This design was run with modified .lib files in place of the original ASAP7 PDK's. Gate delays, capacitances and power were changed (see the excerpt below), so these are not the results of the original ASAP7. The PDK's .lef, .gds and wire RC files are unchanged.

$ cat src/rtl/alu_arbiter.sv
// Two-requester front end for a shared combinational ALU: arbitrates, latches the winning
// operation, executes for one cycle and holds the registered result until it is consumed.
module alu_arbiter #(
  parameter bit FIXED_PRIO = 1'b0,
  parameter int DATA_W     = 32
) (
  input  logic              clk,
  input  logic              rst_n,
  input  logic [1:0]        req_valid,
  output logic [1:0]        req_ready,
  input  logic [3:0]        req0_op,
  input  logic [DATA_W-1:0] req0_a,
  input  logic [DATA_W-1:0] req0_b,
  input  logic [3:0]        req1_op,
  input  logic [DATA_W-1:0] req1_a,
  input  logic [DATA_W-1:0] req1_b,
  output logic [DATA_W-1:0] alu_A,
  output logic [DATA_W-1:0] alu_B,
  output logic [3:0]        alu_op,
  input  logic [DATA_W-1:0] alu_out,
  output logic              resp_valid,
  input  logic              resp_ready,
  output logic [DATA_W-1:0] resp_data,
  output logic              resp_id,
  output logic              busy
);

  typedef enum logic [1:0] {IDLE, EXEC, RESP} state_t;

  state_t state, state_nxt;
  logic   last_q;
  logic   id_p0;
  logic   win;
  logic   grant;

  // Winner index; with one requester valid it wins regardless of the pointer.
  always_comb begin
    win = 1'b0;
    if (FIXED_PRIO)
      win = ~req_valid[0];
    else if (&req_valid)
      win = ~last_q;
    else
      win = req_valid[1];
  end

  always_comb begin
    state_nxt = state;
    req_ready = 2'b00;
    grant     = 1'b0;
    case (state)
      IDLE: begin
        if (|req_valid) begin
          req_ready = win ? 2'b10 : 2'b01;
          grant     = 1'b1;
          state_nxt = EXEC;
        end
      end
      EXEC:    state_nxt = RESP;
      RESP:    if (resp_ready) state_nxt = IDLE;
      default: state_nxt = IDLE;
    endcase
  end

  always_ff @(posedge clk or negedge rst_n) begin
    if (!rst_n) begin
      state     <= IDLE;
      last_q    <= 1'b1;
      id_p0     <= 1'b0;
      alu_A     <= '0;
      alu_B     <= '0;
      alu_op    <= '0;
      resp_data <= '0;
      resp_id   <= 1'b0;
    end else begin
      state <= state_nxt;
      // Stage p0: latch the granted request; the ALU only ever sees these registers.
      if (grant) begin
        last_q <= win;
        id_p0  <= win;
        alu_A  <= win ? req1_a  : req0_a;
        alu_B  <= win ? req1_b  : req0_b;
        alu_op <= win ? req1_op : req0_op;
      end
      // Stage p1: capture the ALU result at the close of EXEC.
      if (state == EXEC) begin
        resp_data <= alu_out;
        resp_id   <= id_p0;
      end
    end
  end

  assign resp_valid = (state == RESP);
  assign busy       = (state != IDLE);

endmodule

$ cat config.mk
export PLATFORM = asap7
export DESIGN_NAME = alu_arbiter
export DESIGN_NICKNAME = d
export VERILOG_FILES = /design/src/rtl/alu_arbiter.sv
export SDC_FILE = /design/constraint.sdc
export NUM_CORES = 1
export LEC_CHECK = 0
export BUFFER_PORTS_ARGS = -buffer_cell BUFx2_ASAP7_75t_R
export CORE_ASPECT_RATIO = 2
export CORE_MARGIN = 1.5
export CORE_UTILIZATION = 51
export CORNER = TC
export DETAILED_ROUTE_END_ITERATION = 7
export GPL_ROUTABILITY_DRIVEN = 0
export PLACE_DENSITY = 0.87
export SLEW_MARGIN = 20
export SYNTH_ARGS = -nofsm -noshare
export SYNTH_HDL_FRONTEND = slang
export SYNTH_SLANG_ARGS = --single-unit
export TC_NLDM_LIB_FILES = /design/modified/asap7sc7p5t_AO_RVT_TT_nldm_211120.lib /design/modified/asap7sc7p5t_INVBUF_RVT_TT_nldm_220122.lib /design/modified/asap7sc7p5t_OA_RVT_TT_nldm_211120.lib /design/modified/asap7sc7p5t_SIMPLE_RVT_TT_nldm_211120.lib /design/modified/asap7sc7p5t_SEQ_RVT_TT_nldm_220123.lib
$ cat constraint.sdc
# times in ps, capacitances in fF
create_clock -name clk -period 830 [get_ports clk]
set_clock_uncertainty 15 [all_clocks]
set_input_delay 41.5 -clock clk [delete_from_list [all_inputs] [get_ports clk]]
set_output_delay 41.5 -clock clk [all_outputs]
set_load 2 [all_outputs]
$ cat asap7_excerpts/config.mk
# Excerpt of asap7/config.mk
# A value set with ?= is a default, which the design's own settings replace.
export DONT_USE_CELLS          = *x1p*_ASAP7* *xp*_ASAP7*
export DONT_USE_CELLS          += SDF* ICG*
export PLACE_DENSITY ?= 0.60
export MIN_ROUTING_LAYER       ?= M2
export MIN_CLK_ROUTING_LAYER   ?= M4
export MAX_ROUTING_LAYER       ?= M7
$ cat asap7_excerpts/tech.lef
# Excerpt of asap7/lef/asap7_tech_1x_201209.lef
LAYER M1
  TYPE ROUTING ;
  DIRECTION VERTICAL ;
  PITCH 0.036 ;
  WIDTH 0.018 ;
END M1
LAYER M2
  TYPE ROUTING ;
  DIRECTION HORIZONTAL ;
  WIDTH 0.018 ;
  PITCH 0.045 0.036 ;
END M2
LAYER M3
  TYPE ROUTING ;
  DIRECTION VERTICAL ;
  PITCH 0.036 ;
  WIDTH 0.018 ;
END M3
LAYER M4
  TYPE ROUTING ;
  DIRECTION HORIZONTAL ;
  PITCH 0.048 ;
  WIDTH 0.024 ;
END M4
LAYER M5
  TYPE ROUTING ;
  DIRECTION VERTICAL ;
  PITCH 0.048 ;
  WIDTH 0.024 ;
END M5
LAYER M6
  TYPE ROUTING ;
  DIRECTION HORIZONTAL ;
  PITCH 0.064 ;
  WIDTH 0.032 ;
END M6
LAYER M7
  TYPE ROUTING ;
  DIRECTION VERTICAL ;
  PITCH 0.064 ;
  WIDTH 0.032 ;
  TYPE ROUTING ;
  DIRECTION VERTICAL ;
END M7
# Excerpt of asap7/lef/asap7sc7p5t_28_R_1x_220121a.lef
SITE asap7sc7p5t
  CLASS CORE ;
  SIZE 0.054 BY 0.270 ;
END asap7sc7p5t
$ cat asap7_excerpts/setRC.tcl
# Excerpt of asap7/setRC.tcl
# kohm/um and fF/um, for estimates until the routed wires are extracted.
set_layer_rc -layer M2 -resistance 4.62311E-02 -capacitance 1.84542E-01
set_layer_rc -layer M3 -resistance 3.63251E-02 -capacitance 1.53955E-01
set_layer_rc -layer M4 -resistance 2.03083E-02 -capacitance 1.89434E-01
set_layer_rc -layer M5 -resistance 1.93005E-02 -capacitance 1.71593E-01
set_layer_rc -layer M6 -resistance 1.18619E-02 -capacitance 1.76146E-01
set_layer_rc -layer M7 -resistance 1.25311E-02 -capacitance 1.47030E-01
set_wire_rc -signal -resistance 3.23151E-02 -capacitance 1.73323E-01
set_wire_rc -clock -resistance 5.13971E-02 -capacitance 1.44549E-01
$ cat asap7_excerpts/modified/cells.lib
/* modified .lib: these are not the original PDK's values */
/* Excerpt of the modified library that the flow read. It holds, for a selection of cell families,
   the type with the most total area after synthesis of run 1. Some cells of the worst setup path
   after synthesis of run 1 are included. Some of that path's arcs have their delay table, with only
   the index points near the path's slews and loads. Where several tables fit an arc's edges, the
   slowest sets its delay; tables that set no delay on this path are left out. The other tables are
   samples, cut to their first index points. All files have the units and conditions of the first.
   Other cells, attributes and tables are omitted. */
/* /design/modified/asap7sc7p5t_AO_RVT_TT_nldm_211120.lib (modified) */
library (asap7sc7p5t_AO_RVT_TT_nldm_211120) {
  delay_model : table_lookup;
  capacitive_load_unit (1,ff);
  leakage_power_unit : "1pW";
  time_unit : "1ps";
  voltage_unit : "1V";
  nom_voltage : 0.7;
  lu_table_template (delay_template_7x7_x1) {
    variable_1 : input_net_transition;
    variable_2 : total_output_net_capacitance;
  }
  power_lut_template (power_template_7x7_x1) {
    variable_1 : input_transition_time;
    variable_2 : total_output_net_capacitance;
  }
  cell (AO21x2_ASAP7_75t_R) {
    area : 0.10206;
    pin (Y) {
      direction : output;
      function : "(A1 * A2) + (B)";
      max_capacitance : 92.16;
      timing () {
        related_pin : "B";
        timing_sense : positive_unate;
        timing_type : combinational;
        when : "(!A1 * A2)";
        cell_fall (delay_template_7x7_x1) {
          index_1 ("10, 20, 40");
          index_2 ("1.44, 2.88");
          values ( \
            "31.6891, 35.8338", \
            "34.7354, 38.9086", \
            "40.6057, 44.7278" \
          );
        }
      }
    }
    pin (A1) {
      direction : input;
      capacitance : 0.445071;
    }
    pin (A2) {
      direction : input;
      capacitance : 0.45744;
    }
    pin (B) {
      direction : input;
      capacitance : 0.457957;
    }
  }
  cell (AO22x1_ASAP7_75t_R) {
    area : 0.13122;
    leakage_power () {
      value : 58.1277;
    }
    pin (Y) {
      direction : output;
      function : "(A1 * A2) + (B1 * B2)";
      max_capacitance : 46.08;
      internal_power () {
        related_pin : "B2";
        when : "(!A1 * !A2 * B1)";
        rise_power (power_template_7x7_x1) {
          index_1 ("5, 10");
          index_2 ("0.72, 1.44, 2.88");
          values ( \
            "0.151474, 0.157681, 0.163556", \
            "0.147343, 0.152917, 0.158924" \
          );
        }
      }
    }
    pin (A1) {
      direction : input;
      capacitance : 0.298629;
    }
    pin (A2) {
      direction : input;
      capacitance : 0.326861;
    }
    pin (B1) {
      direction : input;
      capacitance : 0.317546;
    }
    pin (B2) {
      direction : input;
      capacitance : 0.338754;
    }
  }
}
/* /design/modified/asap7sc7p5t_INVBUF_RVT_TT_nldm_220122.lib (modified) */
library (asap7sc7p5t_INVBUF_RVT_TT_nldm_211120) {
  lu_table_template (delay_template_7x7_x1) {
    variable_1 : input_net_transition;
    variable_2 : total_output_net_capacitance;
  }
  power_lut_template (power_template_7x7_x1) {
    variable_1 : input_transition_time;
    variable_2 : total_output_net_capacitance;
  }
  cell (BUFx2_ASAP7_75t_R) {
    area : 0.0729;
    leakage_power () {
      value : 65.4845;
    }
    pin (Y) {
      direction : output;
      function : "A";
      max_capacitance : 92.16;
    }
    pin (A) {
      direction : input;
      capacitance : 0.368653;
    }
  }
  cell (BUFx6f_ASAP7_75t_R) {
    area : 0.1458;
    pin (Y) {
      direction : output;
      function : "A";
      max_capacitance : 184.32;
      timing () {
        related_pin : "A";
        timing_sense : positive_unate;
        timing_type : combinational;
        cell_fall (delay_template_7x7_x1) {
          index_1 ("10, 20");
          index_2 ("2.88, 5.76, 11.52");
          values ( \
            "17.3321, 19.5375, 23.2295", \
            "20.8352, 23.0093, 26.7018" \
          );
        }
      }
    }
    pin (A) {
      direction : input;
      capacitance : 0.82998;
    }
  }
  cell (INVx1_ASAP7_75t_R) {
    area : 0.04374;
    leakage_power () {
      value : 25.5794;
    }
    pin (Y) {
      direction : output;
      function : "!A";
      max_capacitance : 46.08;
      timing () {
        related_pin : "A";
        timing_sense : negative_unate;
        timing_type : combinational;
        cell_rise (delay_template_7x7_x1) {
          index_1 ("5, 10");
          index_2 ("0.72, 1.44");
          values ( \
            "7.25251, 10.3333", \
            "9.13433, 12.1967" \
          );
        }
      }
      internal_power () {
        related_pin : "A";
        rise_power (power_template_7x7_x1) {
          index_1 ("5, 10");
          index_2 ("0.72, 1.44");
          values ( \
            "0.213974, 0.219572", \
            "0.204577, 0.209859" \
          );
        }
      }
    }
    pin (A) {
      direction : input;
      capacitance : 0.526939;
    }
  }
}
/* /design/modified/asap7sc7p5t_OA_RVT_TT_nldm_211120.lib (modified) */
library (asap7sc7p5t_OA_RVT_TT_nldm_211120) {
  lu_table_template (delay_template_7x7_x1) {
    variable_1 : input_net_transition;
    variable_2 : total_output_net_capacitance;
  }
  cell (OA211x2_ASAP7_75t_R) {
    area : 0.11664;
    pin (Y) {
      direction : output;
      function : "(A1 * B * C) + (A2 * B * C)";
      max_capacitance : 92.16;
      timing () {
        related_pin : "C";
        timing_sense : positive_unate;
        timing_type : combinational;
        when : "(A1 * A2 * B)";
        cell_fall (delay_template_7x7_x1) {
          index_1 ("5, 10");
          index_2 ("1.44, 2.88");
          values ( \
            "52.1782, 57.8956", \
            "54.4935, 60.2442" \
          );
        }
      }
    }
    pin (A1) {
      direction : input;
      capacitance : 0.395355;
    }
    pin (A2) {
      direction : input;
      capacitance : 0.418695;
    }
    pin (B) {
      direction : input;
      capacitance : 0.318988;
    }
    pin (C) {
      direction : input;
      capacitance : 0.327608;
    }
  }
  cell (OA22x2_ASAP7_75t_R) {
    area : 0.1458;
    leakage_power () {
      value : 143.125;
    }
    pin (Y) {
      direction : output;
      function : "(A1 * B1) + (A1 * B2) + (A2 * B1) + (A2 * B2)";
      max_capacitance : 92.16;
    }
    pin (A1) {
      direction : input;
      capacitance : 0.44326;
    }
    pin (A2) {
      direction : input;
      capacitance : 0.474549;
    }
    pin (B1) {
      direction : input;
      capacitance : 0.405123;
    }
    pin (B2) {
      direction : input;
      capacitance : 0.449274;
    }
  }
}
/* /design/modified/asap7sc7p5t_SIMPLE_RVT_TT_nldm_211120.lib (modified) */
library (asap7sc7p5t_SIMPLE_RVT_TT_nldm_211120) {
  lu_table_template (delay_template_7x7_x1) {
    variable_1 : input_net_transition;
    variable_2 : total_output_net_capacitance;
  }
  cell (AND2x2_ASAP7_75t_R) {
    area : 0.08748;
    leakage_power () {
      value : 88.3737;
    }
    pin (Y) {
      direction : output;
      function : "(A * B)";
      max_capacitance : 92.16;
    }
    pin (A) {
      direction : input;
      capacitance : 0.323828;
    }
    pin (B) {
      direction : input;
      capacitance : 0.352636;
    }
  }
  cell (AND2x4_ASAP7_75t_R) {
    area : 0.1458;
    pin (Y) {
      direction : output;
      function : "(A * B)";
      max_capacitance : 184.32;
      timing () {
        related_pin : "B";
        timing_sense : positive_unate;
        timing_type : combinational;
        cell_fall (delay_template_7x7_x1) {
          index_1 ("20, 40, 80, 160");
          index_2 ("2.88, 5.76");
          values ( \
            "22.406, 25.3119", \
            "28.4152, 31.3813", \
            "36.7746, 40.0083", \
            "48.5456, 52.0472" \
          );
        }
      }
    }
    pin (A) {
      direction : input;
      capacitance : 0.685289;
    }
    pin (B) {
      direction : input;
      capacitance : 0.660899;
    }
  }
  cell (NOR2x1_ASAP7_75t_R) {
    area : 0.08748;
    leakage_power () {
      value : 37.7489;
    }
    pin (Y) {
      direction : output;
      function : "(!A * !B)";
      max_capacitance : 46.08;
      timing () {
        related_pin : "A";
        timing_sense : negative_unate;
        timing_type : combinational;
        cell_rise (delay_template_7x7_x1) {
          index_1 ("5, 10, 20");
          index_2 ("0.72, 1.44, 2.88");
          values ( \
            "16.2383, 21.1471, 30.8174", \
            "18.869, 23.8165, 33.5372", \
            "23.0458, 28.5512, 38.324" \
          );
        }
      }
    }
    pin (A) {
      direction : input;
      capacitance : 0.75102;
    }
    pin (B) {
      direction : input;
      capacitance : 0.762885;
    }
  }
  cell (OR3x1_ASAP7_75t_R) {
    area : 0.08748;
    leakage_power () {
      value : 47.4175;
    }
    pin (Y) {
      direction : output;
      function : "(A) + (B) + (C)";
      max_capacitance : 46.08;
      timing () {
        related_pin : "A";
        timing_sense : positive_unate;
        timing_type : combinational;
        cell_rise (delay_template_7x7_x1) {
          index_1 ("5, 10, 20");
          index_2 ("0.72, 1.44, 2.88");
          values ( \
            "16.0987, 19.8016, 26.8386", \
            "18.1263, 21.8222, 28.8704", \
            "21.605, 25.3099, 32.3658" \
          );
        }
      }
    }
    pin (A) {
      direction : input;
      capacitance : 0.396311;
    }
    pin (B) {
      direction : input;
      capacitance : 0.370552;
    }
    pin (C) {
      direction : input;
      capacitance : 0.370743;
    }
  }
  cell (TIEHIx1_ASAP7_75t_R) {
    area : 0.04374;
    leakage_power () {
      value : 0.587478;
    }
    pin (H) {
      direction : output;
      function : "1";
    }
  }
}
/* /design/modified/asap7sc7p5t_SEQ_RVT_TT_nldm_220123.lib (modified) */
library (asap7sc7p5t_SEQ_RVT_TT_nldm_220123) {
  lu_table_template (delay_template_7x7) {
    variable_1 : input_net_transition;
    variable_2 : total_output_net_capacitance;
  }
  power_lut_template (passive_power_template_7x1) {
    variable_1 : input_transition_time;
  }
  cell (DFFASRHQNx1_ASAP7_75t_R) {
    area : 0.37908;
    leakage_power () {
      value : 144.278;
    }
    pin (QN) {
      direction : output;
      function : "IQN";
      max_capacitance : 46.08;
      timing () {
        related_pin : "CLK";
        timing_sense : non_unate;
        timing_type : rising_edge;
        cell_fall (delay_template_7x7) {
          index_1 ("5, 10");
          index_2 ("1.44, 2.88, 5.76");
          values ( \
            "90.1062, 104.185, 125", \
            "92.7797, 106.865, 127.68" \
          );
        }
      }
    }
    pin (CLK) {
      direction : input;
      capacitance : 0.370319;
      internal_power () {
        when : "(!D * !RESETN * !SETN * !QN)";
        rise_power (passive_power_template_7x1) {
          index_1 ("5, 10, 20");
          values ( \
            "0.491306, 0.485959, 0.47698" \
          );
        }
      }
    }
    pin (D) {
      direction : input;
      capacitance : 0.449343;
    }
    pin (RESETN) {
      direction : input;
      capacitance : 0.591832;
    }
    pin (SETN) {
      direction : input;
      capacitance : 0.86356;
    }
    ff (IQN,IQNN) {
      clear : "!SETN";
      clocked_on : "CLK";
      next_state : "!D";
      preset : "!RESETN";
    }
  }
}
Results with the modified .lib:
## After elaboration in Yosys (flattened, before gate mapping)

Cells that the tools add are included.

| storage, ports and cells | value |
|---|---|
| bits in registers | 105 |
| output and inout bits | 105 |

| operators by class | value |
|---|---|
| eq/ne operators | 4 |
| muxes and demuxes | 12 |
| bitwise operators | 1 |
| reductions and logical operators | 5 |

Operator list:

| kind | number |
|---|---|
| $mux W32 | 2 |
| $mux W2 | 5 |
| $pmux W2 S3 | 1 |
| $mux W4 | 1 |
| $reduce_and A2 Y1 | 2 |
| $mux W1 | 3 |
| $eq A2 B1 Y1 const B | 1 |
| $eq A2 B2 Y1 const B | 1 |
| $logic_not A2 Y1 | 1 |
| $ne A2 B1 Y1 const B | 1 |
| $ne A2 B2 Y1 const B | 1 |
| $reduce_bool A2 Y1 | 1 |
| $reduce_or A2 Y1 | 1 |
| $not A1 Y1 | 1 |

## Depth between registers and ports, before layout

Gate-level depths: netlist of run 1.

| depth | value |
|---|---|
| depth after elaboration | 5 |
| mapped depth | 6 |
| mapped depth without buffers | 5 |

## Worst setup path after synthesis of run 1

Ideal clock, no wire load.

| timing | value |
|---|---|
| kind | reg-to-reg |
| start point | register state[0] |
| end point | register alu_A[25] |
| data arrival time | 274.9 ps |
| data required time | 801.5 ps |
| path slack | 526.6 ps |
| cell stages (with the launch flop) | 7 |
| path buffers | 2 |
| period minus slack after synthesis | 303.4 ps |
| cell sequence | DFFASRHQNx1 AND2x4 OA211x2 BUFx6f BUFx6f AO22x1 AO21x2 |

| between the ends | value |
|---|---|
| word-level cells in the longest chain between the ends | 2 |

RTL lines:

| what | RTL line | RTL |
|---|---|---|
| start, declared | 30 | `state_t state, state_nxt;` |
| start signal, assigned | 76 | `state <= state_nxt;` |
| $logic_not A2 Y1 | 51 | `case (state)` |
| $mux W1 | 51 |  |
| end signal, assigned | 81 | `alu_A <= win ? req1_a : req0_a;` |
| end, declared | 17 | `output logic [DATA_W-1:0] alu_A,` |

No other way between the ends.
A chain may end at the register's enable or synchronous reset.

## Worst setup path in the final report of run 1

| timing | value |
|---|---|
| start point | register state[0] |
| end point | register alu_A[17] |

Same word-level chain as after synthesis.

## Use of the excerpt's cells after synthesis of run 1

Instances and area:

| cell type | number | area of all instances (um2) |
|---|---|---|
| DFFASRHQNx1 | 105 | 39.803 |
| AO22x1 | 54 | 7.086 |
| AO21x2 | 49 | 5.001 |
| INVx1 | 108 | 4.724 |
| NOR2x1 | 33 | 2.887 |
| OA22x2 | 14 | 2.041 |
| BUFx2 | 20 | 1.458 |
| AND2x2 | 16 | 1.400 |
| BUFx6f | 5 | 0.729 |
| AND2x4 | 1 | 0.146 |
| OA211x2 | 1 | 0.117 |
| OR3x1 | 1 | 0.087 |
| TIEHIx1 | 1 | 0.044 |
| other types (5) | 63 | 5.686 |
| all cells | 471 | 71.209 |

## Worst setup path after synthesis of run 1, arc by arc

Ideal clock, no wire load.

| launch | value |
|---|---|
| kind | reg-to-reg |
| clock arrival at the launching flip-flop | 0.0 ps |

Arcs:

| cell type | arc | edge in and out | input transition (ps) | fanout | output load (fF) | cell delay (ps) | arrival at the output (ps) |
|---|---|---|---|---|---|---|---|
| DFFASRHQNx1 | CLK -> QN | rise -> fall | 0.0 | 4 | 2.15 | 94.3 | 94.3 |
| AND2x4 | B -> Y | fall -> fall | 50.9 | 3 | 1.65 | 29.4 | 123.7 |
| OA211x2 | C -> Y | fall -> fall | 8.8 | 1 | 0.83 | 51.5 | 175.2 |
| BUFx6f | A -> Y | fall -> fall | 19.0 | 10 | 6.57 | 23.2 | 198.4 |
| BUFx6f | A -> Y | fall -> fall | 12.0 | 10 | 3.27 | 18.3 | 216.7 |
| AO22x1 | A2 -> Y | fall -> fall | 8.3 | 1 | 0.46 | 28.9 | 245.6 |
| AO21x2 | B -> Y | fall -> fall | 11.5 | 1 | 0.45 | 29.3 | 274.9 |

| at the end point | value |
|---|---|
| data arrival time | 274.9 ps |
| data required time | 801.5 ps |
| path slack | 526.6 ps |

Results with the modified .lib:
==> flow_summary.json, run 1 <==
{
  "criticalPathCategory": "reg2reg",
  "syn_inst": 471,
  "coreArea_um2": 137,
  "switching_share_pct": 25.5,
  "ys_ff_latch": 105,
  "synth_xor_area_share_pct": 0,
  "final_layout_size_suffix_gt1_share_pct": 56.9,
  "path_buf_inv": 2,
  "synth-async-reset-ratio_pct": 100,
  "p_leak_nw": 38.1,
  "m4WireLength_um": 342,
  "wl_m2_um": 670,
  "hold_violations": 3,
  "worstReg2RegEnd": "alu_A[17]",
  "syn_avg_cell_area_um2": 0.151,
  "grt_max_degree": 100,
  "critPathMaxStageDelay_ps": 108,
  "avgViaCountPerCell": 6.14,
  "internal_power_w": 0.000825,
  "synth_comb_area_leader": "compound AO/OA/AOI/OAI gates",
  "clk_latency_ps": 62,
  "h-tree-depth": 3,
  "critPathRequiredTime_ps": 850,
  "rsz0062_at_grt": "no",
  "critical_path_arrival_ps": 485,
  "min-delay-path-class": "in2async",
  "crit_fanout": 71,
  "switchingPower_w": 0.000283,
  "synth_area_leaders": "DFFASRHQNx1 (56%), AO22x1 (10%), AO21x2 (7.0%)",
  "ys_types": 18,
  "cts_max_path_buffers": 2,
  "finalPower_w": 0.00111,
  "cp_slowest_cell": "DFFASRHQNx1",
  "violations": "negative hold slack",
  "vias": 7323,
  "fin_setup_tns_ps": 0,
  "wire_per_inst_um": 2.11,
  "r2r_cells": 5,
  "cts_buffers": 9,
  "drc": 0,
  "fp.dieW_um": 11.4,
  "finalWorstSetupSlack_ps": 366,
  "cap_viol_max_count": 0,
  "first_iter_violations": 242,
  "synth_top_area_share_pct": 55.9,
  "path_delay_family": "compound AO/OA/AOI/OAI gates",
  "min_period_ps": 464,
  "cts-root-buf": "BUFx4",
  "io_pins": 278,
  "combPwrFrac_pct": 48.2,
  "fp.dieH_um": 19.7,
  "grt.total_usage_pct": 12.7,
  "endpoint_kind": "register",
  "dp_worst_setup_slack_ps": 377,
  "yosysWarnings": 1,
  "cts_num_sinks": 105,
  "diodes": 0,
  "setup-violations-final": 0,
  "powerDensity_nw_per_um2": 9610,
  "worst_hold_slack_ps": -2.28,
  "seq_power_share_pct": 45.2,
  "grt_pass1_vias": 6960,
  "crit_chain": "AND2x4 > INVx2 > AO21x2 > INVx1 > OA22x2",
  "overflow": 0,
  "synth-simple-area-share_pct": 6.35,
  "cts_tree": "done",
  "fin_crit_sh_pct": 56.0,
  "r2r_start": "state[0]",
  "syn2layout_area_growth_pct": 61.9,
  "wl_m3_mm": 1.26,
  "slew-limit-headroom_pct": 27.6,
  "r2r_slack_ps": 366,
  "drv_slew": 0,
  "placementRows": 61,
  "synth-compound-area-share_pct": 27.2,
  "initial_core_util_pct": 52.0,
  "worstMarginPinSlew_ps": 232,
  "p_clk_share_pct": 6.6,
  "drtPass1Iterations": 4,
  "clk_pin_slew_ps": 27,
  "synth_ff_type": "DFFASRHQNx1",
  "fmax_mhz": 2150,
  "synthAdderAreaFrac_pct": 0,
  "dieArea_um2": 224,
  "critPathLaunchType": "register",
  "final_nets": 1238,
  "wirelength_mm": 2.52,
  "max-vdd-ir-drop_mv": 3.66,
  "synthesis.area_um2": 71.2,
  "portBuffers": 277,
  "outcome": "complete, but fails checks",
  "n_fill_cell": 484,
  "grt_pass1_wl_mm": 3.56,
  "dpl.hpwl_mm": 1.60,
  "antenna_left": 0,
  "yosys.area.top_type": "DFFASRHQNx1",
  "fin_util_pct": 84.2,
  "ys_seq_area_share_pct": 55.9
}
## flip-flops by register name (all words and copies together) (netlist names)
name / flops
alu_A: 32
alu_B: 32
alu_op: 4
id_p0: 1
last_q: 1
resp_data: 32
resp_id: 1
state: 2
## layout by cell type (no fill, tap or decap)
master,count
BUFx4,9
AND2x4,1
AO21x2,50
TIEHIx1,105
NOR2x1,33
BUFx2,506
INVx3,3
DFFASRHQNx1,105
BUFx4f,1
OA22x2,14
BUFx6f,2
OA21x2,2
AND2x2,16
INVx1,108
AO22x1,54
OA211x2,1
INVx5,2
AO21x1,55
INVx2,2
OR3x1,1
## worst max path at each step
stage	slack, ps	cells past startpoint	from	end
global route	351	5	state[0]	alu_A[13]
floorplan	527	6	state[0]	alu_A[25]
global placement	390	5	state[0]	alu_A[9]
finish	366	5	state[0]	alu_A[17]
detailed placement	377	5	state[0]	alu_A[17]
CTS	378	5	state[0]	alu_A[17]
## stage by stage
stage	hold WS [ps]	std cells	instance area, um^2
floorplan	-14.8	575	75.8
global placement	40.0	947	97.1
detailed placement	43.5	947	97.1
CTS	-20.1	1157	113
global route	-0.582	1192	115
finish	-2.28	1192	115
## area by class of cell
cell class | instances | area, um^2 | share of cell area, %
Sequential cell | 105 | 39.8 | 34.5
Timing Repair Buffer | 508 | 37.2 | 32.2
Multi-Input combinational cell | 227 | 23.9 | 20.7
Inverter | 109 | 4.78 | 4.15
Tie cell | 105 | 4.59 | 3.98
Tap cell | 122 | 3.56 | 3.09
Clock buffer | 10 | 1.04 | 0.898
Clock inverter | 6 | 0.481 | 0.417
## layer usage
metal	global-route usage, %	share of wire (%)	vias to the layer above
M2	23.6	27	3759
M6	0	0	0
M7	0	0	-
M3	26.6	50	755
M4	4.58	14	203
M5	7.52	9.6	0
M1	-	-	2606
## power groups by stage
stage          Combinational, W  Sequential (W)   Clock, W
6_report               0.000534        0.000501  0.0000726
3_5_place_dp           0.000474        0.000508          0
2_1_floorplan          0.000359        0.000503          0
5_1_grt                0.000553        0.000504  0.0000755
4_1_cts                0.000518        0.000499  0.0000720
3_3_place_gp           0.000466        0.000506          0
## logic make-up after synthesis
kind of cell	count (synthesis)
AOI/OAI and AO/OA	176
and+or+nand+nor	51
buffers and inverters	138
DFF	105
other	1
## synthesized netlist by cell type (2+ instances only)
| cell type | n |
|---|---|
| OA21x2 | 2 |
| OA22x2 | 14 |
| AO22x1 | 54 |
| NOR2x1 | 33 |
| BUFx6f | 5 |
| AO21x1 | 56 |
| BUFx2 | 20 |
| AND2x2 | 16 |
| AO21x2 | 49 |
| BUFx3 | 3 |
| DFFASRHQNx1 | 105 |
| INVx1 | 108 |
## tightest hold or removal path, cell delays in order
cell    delay, ps
BUFx2          13
BUFx2          15
BUFx2          15
BUFx2          15
BUFx6f         31
## what timing repair did
item | in CTS | in global routing
endpoints found under the hold margin | 191 | 25
gates resized for setup | 0 | 0
setup buffers | 0 | 0
hold buffers | 194 | 35
setup endpoints to repair | 0 | 0
(Power assumes the default switching activity.)
==> inputs of run 2 (changes only) <==
Settings changed: CORE_UTILIZATION 51 to 43, PLACE_DENSITY 0.87 to 0.78.
Clock period 830 ps to 410 ps, I/O delays scaled along.
Results with the modified .lib:
==> flow_summary.json, run 2 (synthesis gave the netlist of run 1 again) <==
{
  "cts_num_sinks": 105,
  "drv_slew": 0,
  "outcome": "finished clean",
  "worstMarginPinSlew_ps": 165,
  "internal_power_w": 0.00180,
  "placementRows": 66,
  "max-vdd-ir-drop_mv": 6.23,
  "first_iter_violations": 218,
  "grt_pass1_wl_mm": 3.50,
  "worst_hold_slack_ps": 3.31,
  "fp.dieW_um": 12.1,
  "dieArea_um2": 256,
  "critPathRequiredTime_ps": 433,
  "cts_max_path_buffers": 2,
  "fmax_mhz": 2600,
  "clk_pin_slew_ps": 27,
  "diodes": 0,
  "initial_core_util_pct": 44.0,
  "finalPower_w": 0.00240,
  "slew-limit-headroom_pct": 48.6,
  "wirelength_mm": 2.74,
  "switchingPower_w": 0.000601,
  "grt.total_usage_pct": 10.8,
  "p_clk_share_pct": 6.0,
  "coreArea_um2": 162,
  "fin_util_pct": 78.1,
  "setup-violations-final": 0,
  "wire_per_inst_um": 2.05,
  "rsz0062_at_grt": "no",
  "cts_tree": "done",
  "criticalPathCategory": "reg2reg",
  "grt_max_degree": 105,
  "avgViaCountPerCell": 5.92,
  "cap_viol_max_count": 0,
  "fin_cells": 1340,
  "cts_buffers": 9,
  "r2r_cells": 6,
  "h-tree-depth": 3,
  "fin_setup_tns_ps": 0,
  "clk_latency_ps": 61,
  "critical_path_arrival_ps": 408,
  "endpoint_kind": "register",
  "portBuffers": 277,
  "p_leak_nw": 43.4,
  "antenna_left": 0,
  "seq_power_share_pct": 42.2,
  "placed_cells": 963,
  "cts-root-buf": "BUFx4",
  "io_pins": 278,
  "drtPass1Iterations": 4,
  "powerDensity_nw_per_um2": 19000,
  "syn2layout_area_growth_pct": 77.4,
  "min-delay-path-class": "in2reg",
  "hold_violations": 0,
  "grt_pass1_vias": 6718,
  "combPwrFrac_pct": 51.8,
  "vias": 7936,
  "switching_share_pct": 25.0,
  "fp.dieH_um": 21.2,
  "layout_common_cells": "BUFx2 (639), INVx1 (108), DFFASRHQNx1 (105), TIEHIx1 (105), AO21x1 (55)",
  "dpl.hpwl_mm": 1.65,
  "largest_registers": "alu_A (32), alu_B (32), resp_data (32)",
  "crit_fanout": 17,
  "final_nets": 1378,
  "overflow": 0,
  "fin_crit_sh_pct": 93.8,
  "drc": 0,
  "critPathLaunchType": "register",
  "final_common_cell": "BUFx2",
  "final_layout_size_suffix_gt1_share_pct": 61.8,
  "hold_depth": 4,
  "min_period_ps": 385
}
## run 2: timing repair
| item | 4_1_cts | 5_1_grt |
|---|---|---|
| setup buffers | 0 | 0 |
| endpoints found under the hold margin | 206 | 68 |
| hold buffers | 196 | 167 |
## run 2: cell type report
class,instances,area [um^2]
clock buffer,14,1.46
fill,620,35.4
tie,105,4.59
inverter,109,4.78
multi-input combinational,227,23.9
tap,132,3.85
timing repair buffer,648,47.9
sequential,105,39.8
## run 2: path summary, 6_finish.rpt
check | end | startpoint | slack [ps]
setup / recovery | alu_A[18] | state[0] | 25
hold / removal | alu_B[23] | req0_b[23] | 3
setup reg to reg | alu_A[18] | state[0] | 25
hold reg to reg | id_p0 | id_p0 | 80
max in group asynchronous | alu_A[16] | rst_n | 266
min in group asynchronous | last_q | rst_n | 15
## run 2: worst max-delay path, cell delays in order (launching register included)
cell,delay (ps)
DFFASRHQNx1,108
AND2x4,28
INVx2,7
AO21x2,52
INVx1,69
OA22x2,59
BUFx2,19
## run 2: power by group through the flow
stage | logic (W) | clock network, W | registers (W)
final | 0.00124 | 0.000145 | 0.00101
after global routing | 0.00129 | 0.000152 | 0.00102
after CTS | 0.00112 | 0.000146 | 0.00101
after detailed placement | 0.000974 | 0 | 0.00103
after global placement | 0.000968 | 0 | 0.00102
after floorplan | 0.000727 | 0 | 0.00102
## run 2: metrics by stage
| step | setup WS [ps] | instance area [um^2] |
|---|---|---|
| final | 25.5 | 126 |
| after global routing | 18.6 | 126 |
| after CTS | 54.8 | 114 |
| after detailed placement | 55.0 | 98.3 |
| after global placement | 58.9 | 98.3 |
| after floorplan | 107 | 75.8 |
## run 2: layer usage
metal	routed length (um)	GRT usage, %	vias up	share of wire, %
M7	0	0	-	0
M6	0	0	0	0
M5	209	6.65	0	7.6
M4	339	4.45	199	12
M3	1440	22.5	769	53
M2	750	19.1	4084	27
M1	-	-	2884	-
==> inputs of run 3 (changes only) <==
Settings changed: ABC_AREA from default to 1, CORE_UTILIZATION 43 to 46, PLACE_DENSITY 0.78 to 0.79.
Results with the modified .lib:
==> flow_summary.json, run 3 <==
{
  "outcome": "complete, but fails checks",
  "violations": "negative hold slack",
  "syn_avg_cell_area_um2": 0.143,
  "drv_slew": 0,
  "vias": 9853,
  "grt_pass1_wl_mm": 4.24,
  "fin_crit_sh_pct": 94.0,
  "dieArea_um2": 297,
  "antenna_left": 0,
  "rsz0062_at_grt": "no",
  "grt_max_degree": 69,
  "layout_common_cells": "BUFx2 (783), INVx1 (122), AOI21x1 (109)",
  "place_area_um2": 117,
  "synth_top_area_share_pct": 43.5,
  "wire_per_inst_um": 2.05,
  "n_fill_cell": 735,
  "synthesis.area_um2": 91.4,
  "cts-root-buf": "BUFx4",
  "hold_buffers": 230,
  "crit_chain": "AND2x2 > AND2x4 > BUFx6f > AND2x2 > BUFx2",
  "synth_area_leaders": "DFFASRHQNx1 (44%), AOI21x1 (14%), NAND3x1 (9.5%)",
  "fin_setup_tns_ps": 0,
  "cts_tree": "done",
  "synth_most_common_cell": "INVx1",
  "h-tree-depth": 3,
  "cp_num_cells": 5,
  "ys_types": 21,
  "r2r_cells": 7,
  "fmax_mhz": 2590,
  "final_common_cell": "BUFx2",
  "overflow": 0,
  "max-vdd-ir-drop_mv": 9.89,
  "synth_ff_type": "DFFASRHQNx1",
  "cts_max_path_buffers": 2,
  "critPathMaxStageDelay_ps": 97,
  "syn_inst": 640,
  "cpMostUsedCell": "AND2x2",
  "syn2layout_area_growth_pct": 69.8,
  "synthTopCellsByCount": "INVx1 (122), AOI21x1 (109), DFFASRHQNx1 (105)",
  "path_buf_inv": 2,
  "crit_fanout": 36,
  "drtPass1Iterations": 4,
  "placementRows": 73,
  "powerDensity_nw_per_um2": 16900,
  "largest_registers": "alu_A (32), alu_B (32), resp_data (32)",
  "fp.dieH_um": 22.9,
  "critPathRequiredTime_ps": 375,
  "cap_viol_max_count": 0,
  "coreArea_um2": 196,
  "drc": 0,
  "io_pins": 278,
  "wirelength_mm": 3.39,
  "clk_latency_ps": 63,
  "min-delay-path-class": "in2reg",
  "worst_hold_slack_ps": -14.3,
  "yosys.area.top_type": "DFFASRHQNx1",
  "seq_area_um2": 39.8,
  "post-cts-setup-buffers": 0,
  "fp.dieW_um": 13.0,
  "final_layout_size_suffix_gt1_share_pct": 55.6,
  "endpoint_kind": "primary output",
  "critical_path_arrival_ps": 350,
  "r2r_slack_ps": 52,
  "ys_seq_area_share_pct": 43.5,
  "avgViaCountPerCell": 5.96,
  "final_area_um2": 155,
  "ys_ff_latch": 105,
  "hold_violations": 9,
  "diodes": 0,
  "setup-violations-final": 0,
  "ctsResizeCount": 0,
  "multi_input_area_um2": 40.8,
  "yosysWarnings": 1,
  "final_nets": 1677,
  "path_delay_family": "simple AND/OR/NAND/NOR gates",
  "slew-limit-headroom_pct": 50.3,
  "criticalPathCategory": "reg2out",
  "p_leak_nw": 55.2,
  "portBuffers": 277,
  "clk_pin_slew_ps": 25,
  "critPathLaunchType": "register",
  "cts_buffers": 9,
  "min_period_ps": 385,
  "hold_depth": 6,
  "grt_pass1_vias": 8158,
  "cp_slowest_cell": "DFFASRHQNx1",
  "grt.total_usage_pct": 11.3,
  "synth-async-reset-ratio_pct": 100,
  "cts_num_sinks": 105,
  "first_iter_violations": 197,
  "dpl.hpwl_mm": 1.84,
  "worstMarginPinSlew_ps": 159,
  "initial_core_util_pct": 46.7
}
run 3: cell type report:
cell class	instances	share of cell area (%)
timing repair buffer	796	38.0
multi-input combinational	364	26.3
sequential	105	25.6
inverter	123	3.48
tie	105	2.96
tap	146	2.74
clock buffer	11	0.733
clock inverter	3	0.141
run 3: power by group:
group          switching (W)  total [W]  internal [W]
clock network      0.0000861   0.000143     0.0000571
logic               0.000651    0.00144      0.000788
registers          0.0000822    0.00104      0.000961
run 3: path summary, 6_finish.rpt:
path                            endpoint     startpoint
min                            alu_A[15]     req1_a[15]
max reg2reg                     alu_A[4]       state[1]
min reg2reg                resp_data[27]  resp_data[27]
max in group asynchronous         last_q          rst_n
min in group asynchronous  resp_data[28]          rst_n
max                         req_ready[0]       state[1]
run 3: routing by layer:
metal / global-route usage, % / up-vias / routed length, um
M1: - / 3633 / -
M2: 19.9 / 5145 / 939
M3: 23.6 / 894 / 1820
M4: 5.59 / 181 / 388
M5: 6.23 / 0 / 236
M6: 0 / 0 / 0
M7: 0 / - / 0
run 3: cell families (layout without fill, tap and decap cells):
family,after synthesis,in the layout,synth area share [%]
AOI/OAI and AO/OA,172,172,20.4
buffers and inverters,170,933,11.8
DFF,105,105,43.5
other,1,105,0.0478
and+or+nand+nor,192,192,24.3
run 3: tightest hold or removal path, delay by kind of cell:
kind	cells	cell delay, ps
buffers and inverters	3	39
and+or+nand+nor	2	20
AOI/OAI and AO/OA	1	12
run 3: per-stage QoR:
stage          setup slack, ps  cells  util [%]  power, W
2_1_floorplan              125    744         -   0.00190
3_3_place_gp               103   1133      59.7   0.00211
3_5_place_dp              96.7   1133      59.7   0.00212
4_1_cts                   27.8   1377      69.0   0.00248
5_1_grt                   12.6   1653      79.3   0.00270
6_report                  24.6   1653      79.3   0.00263
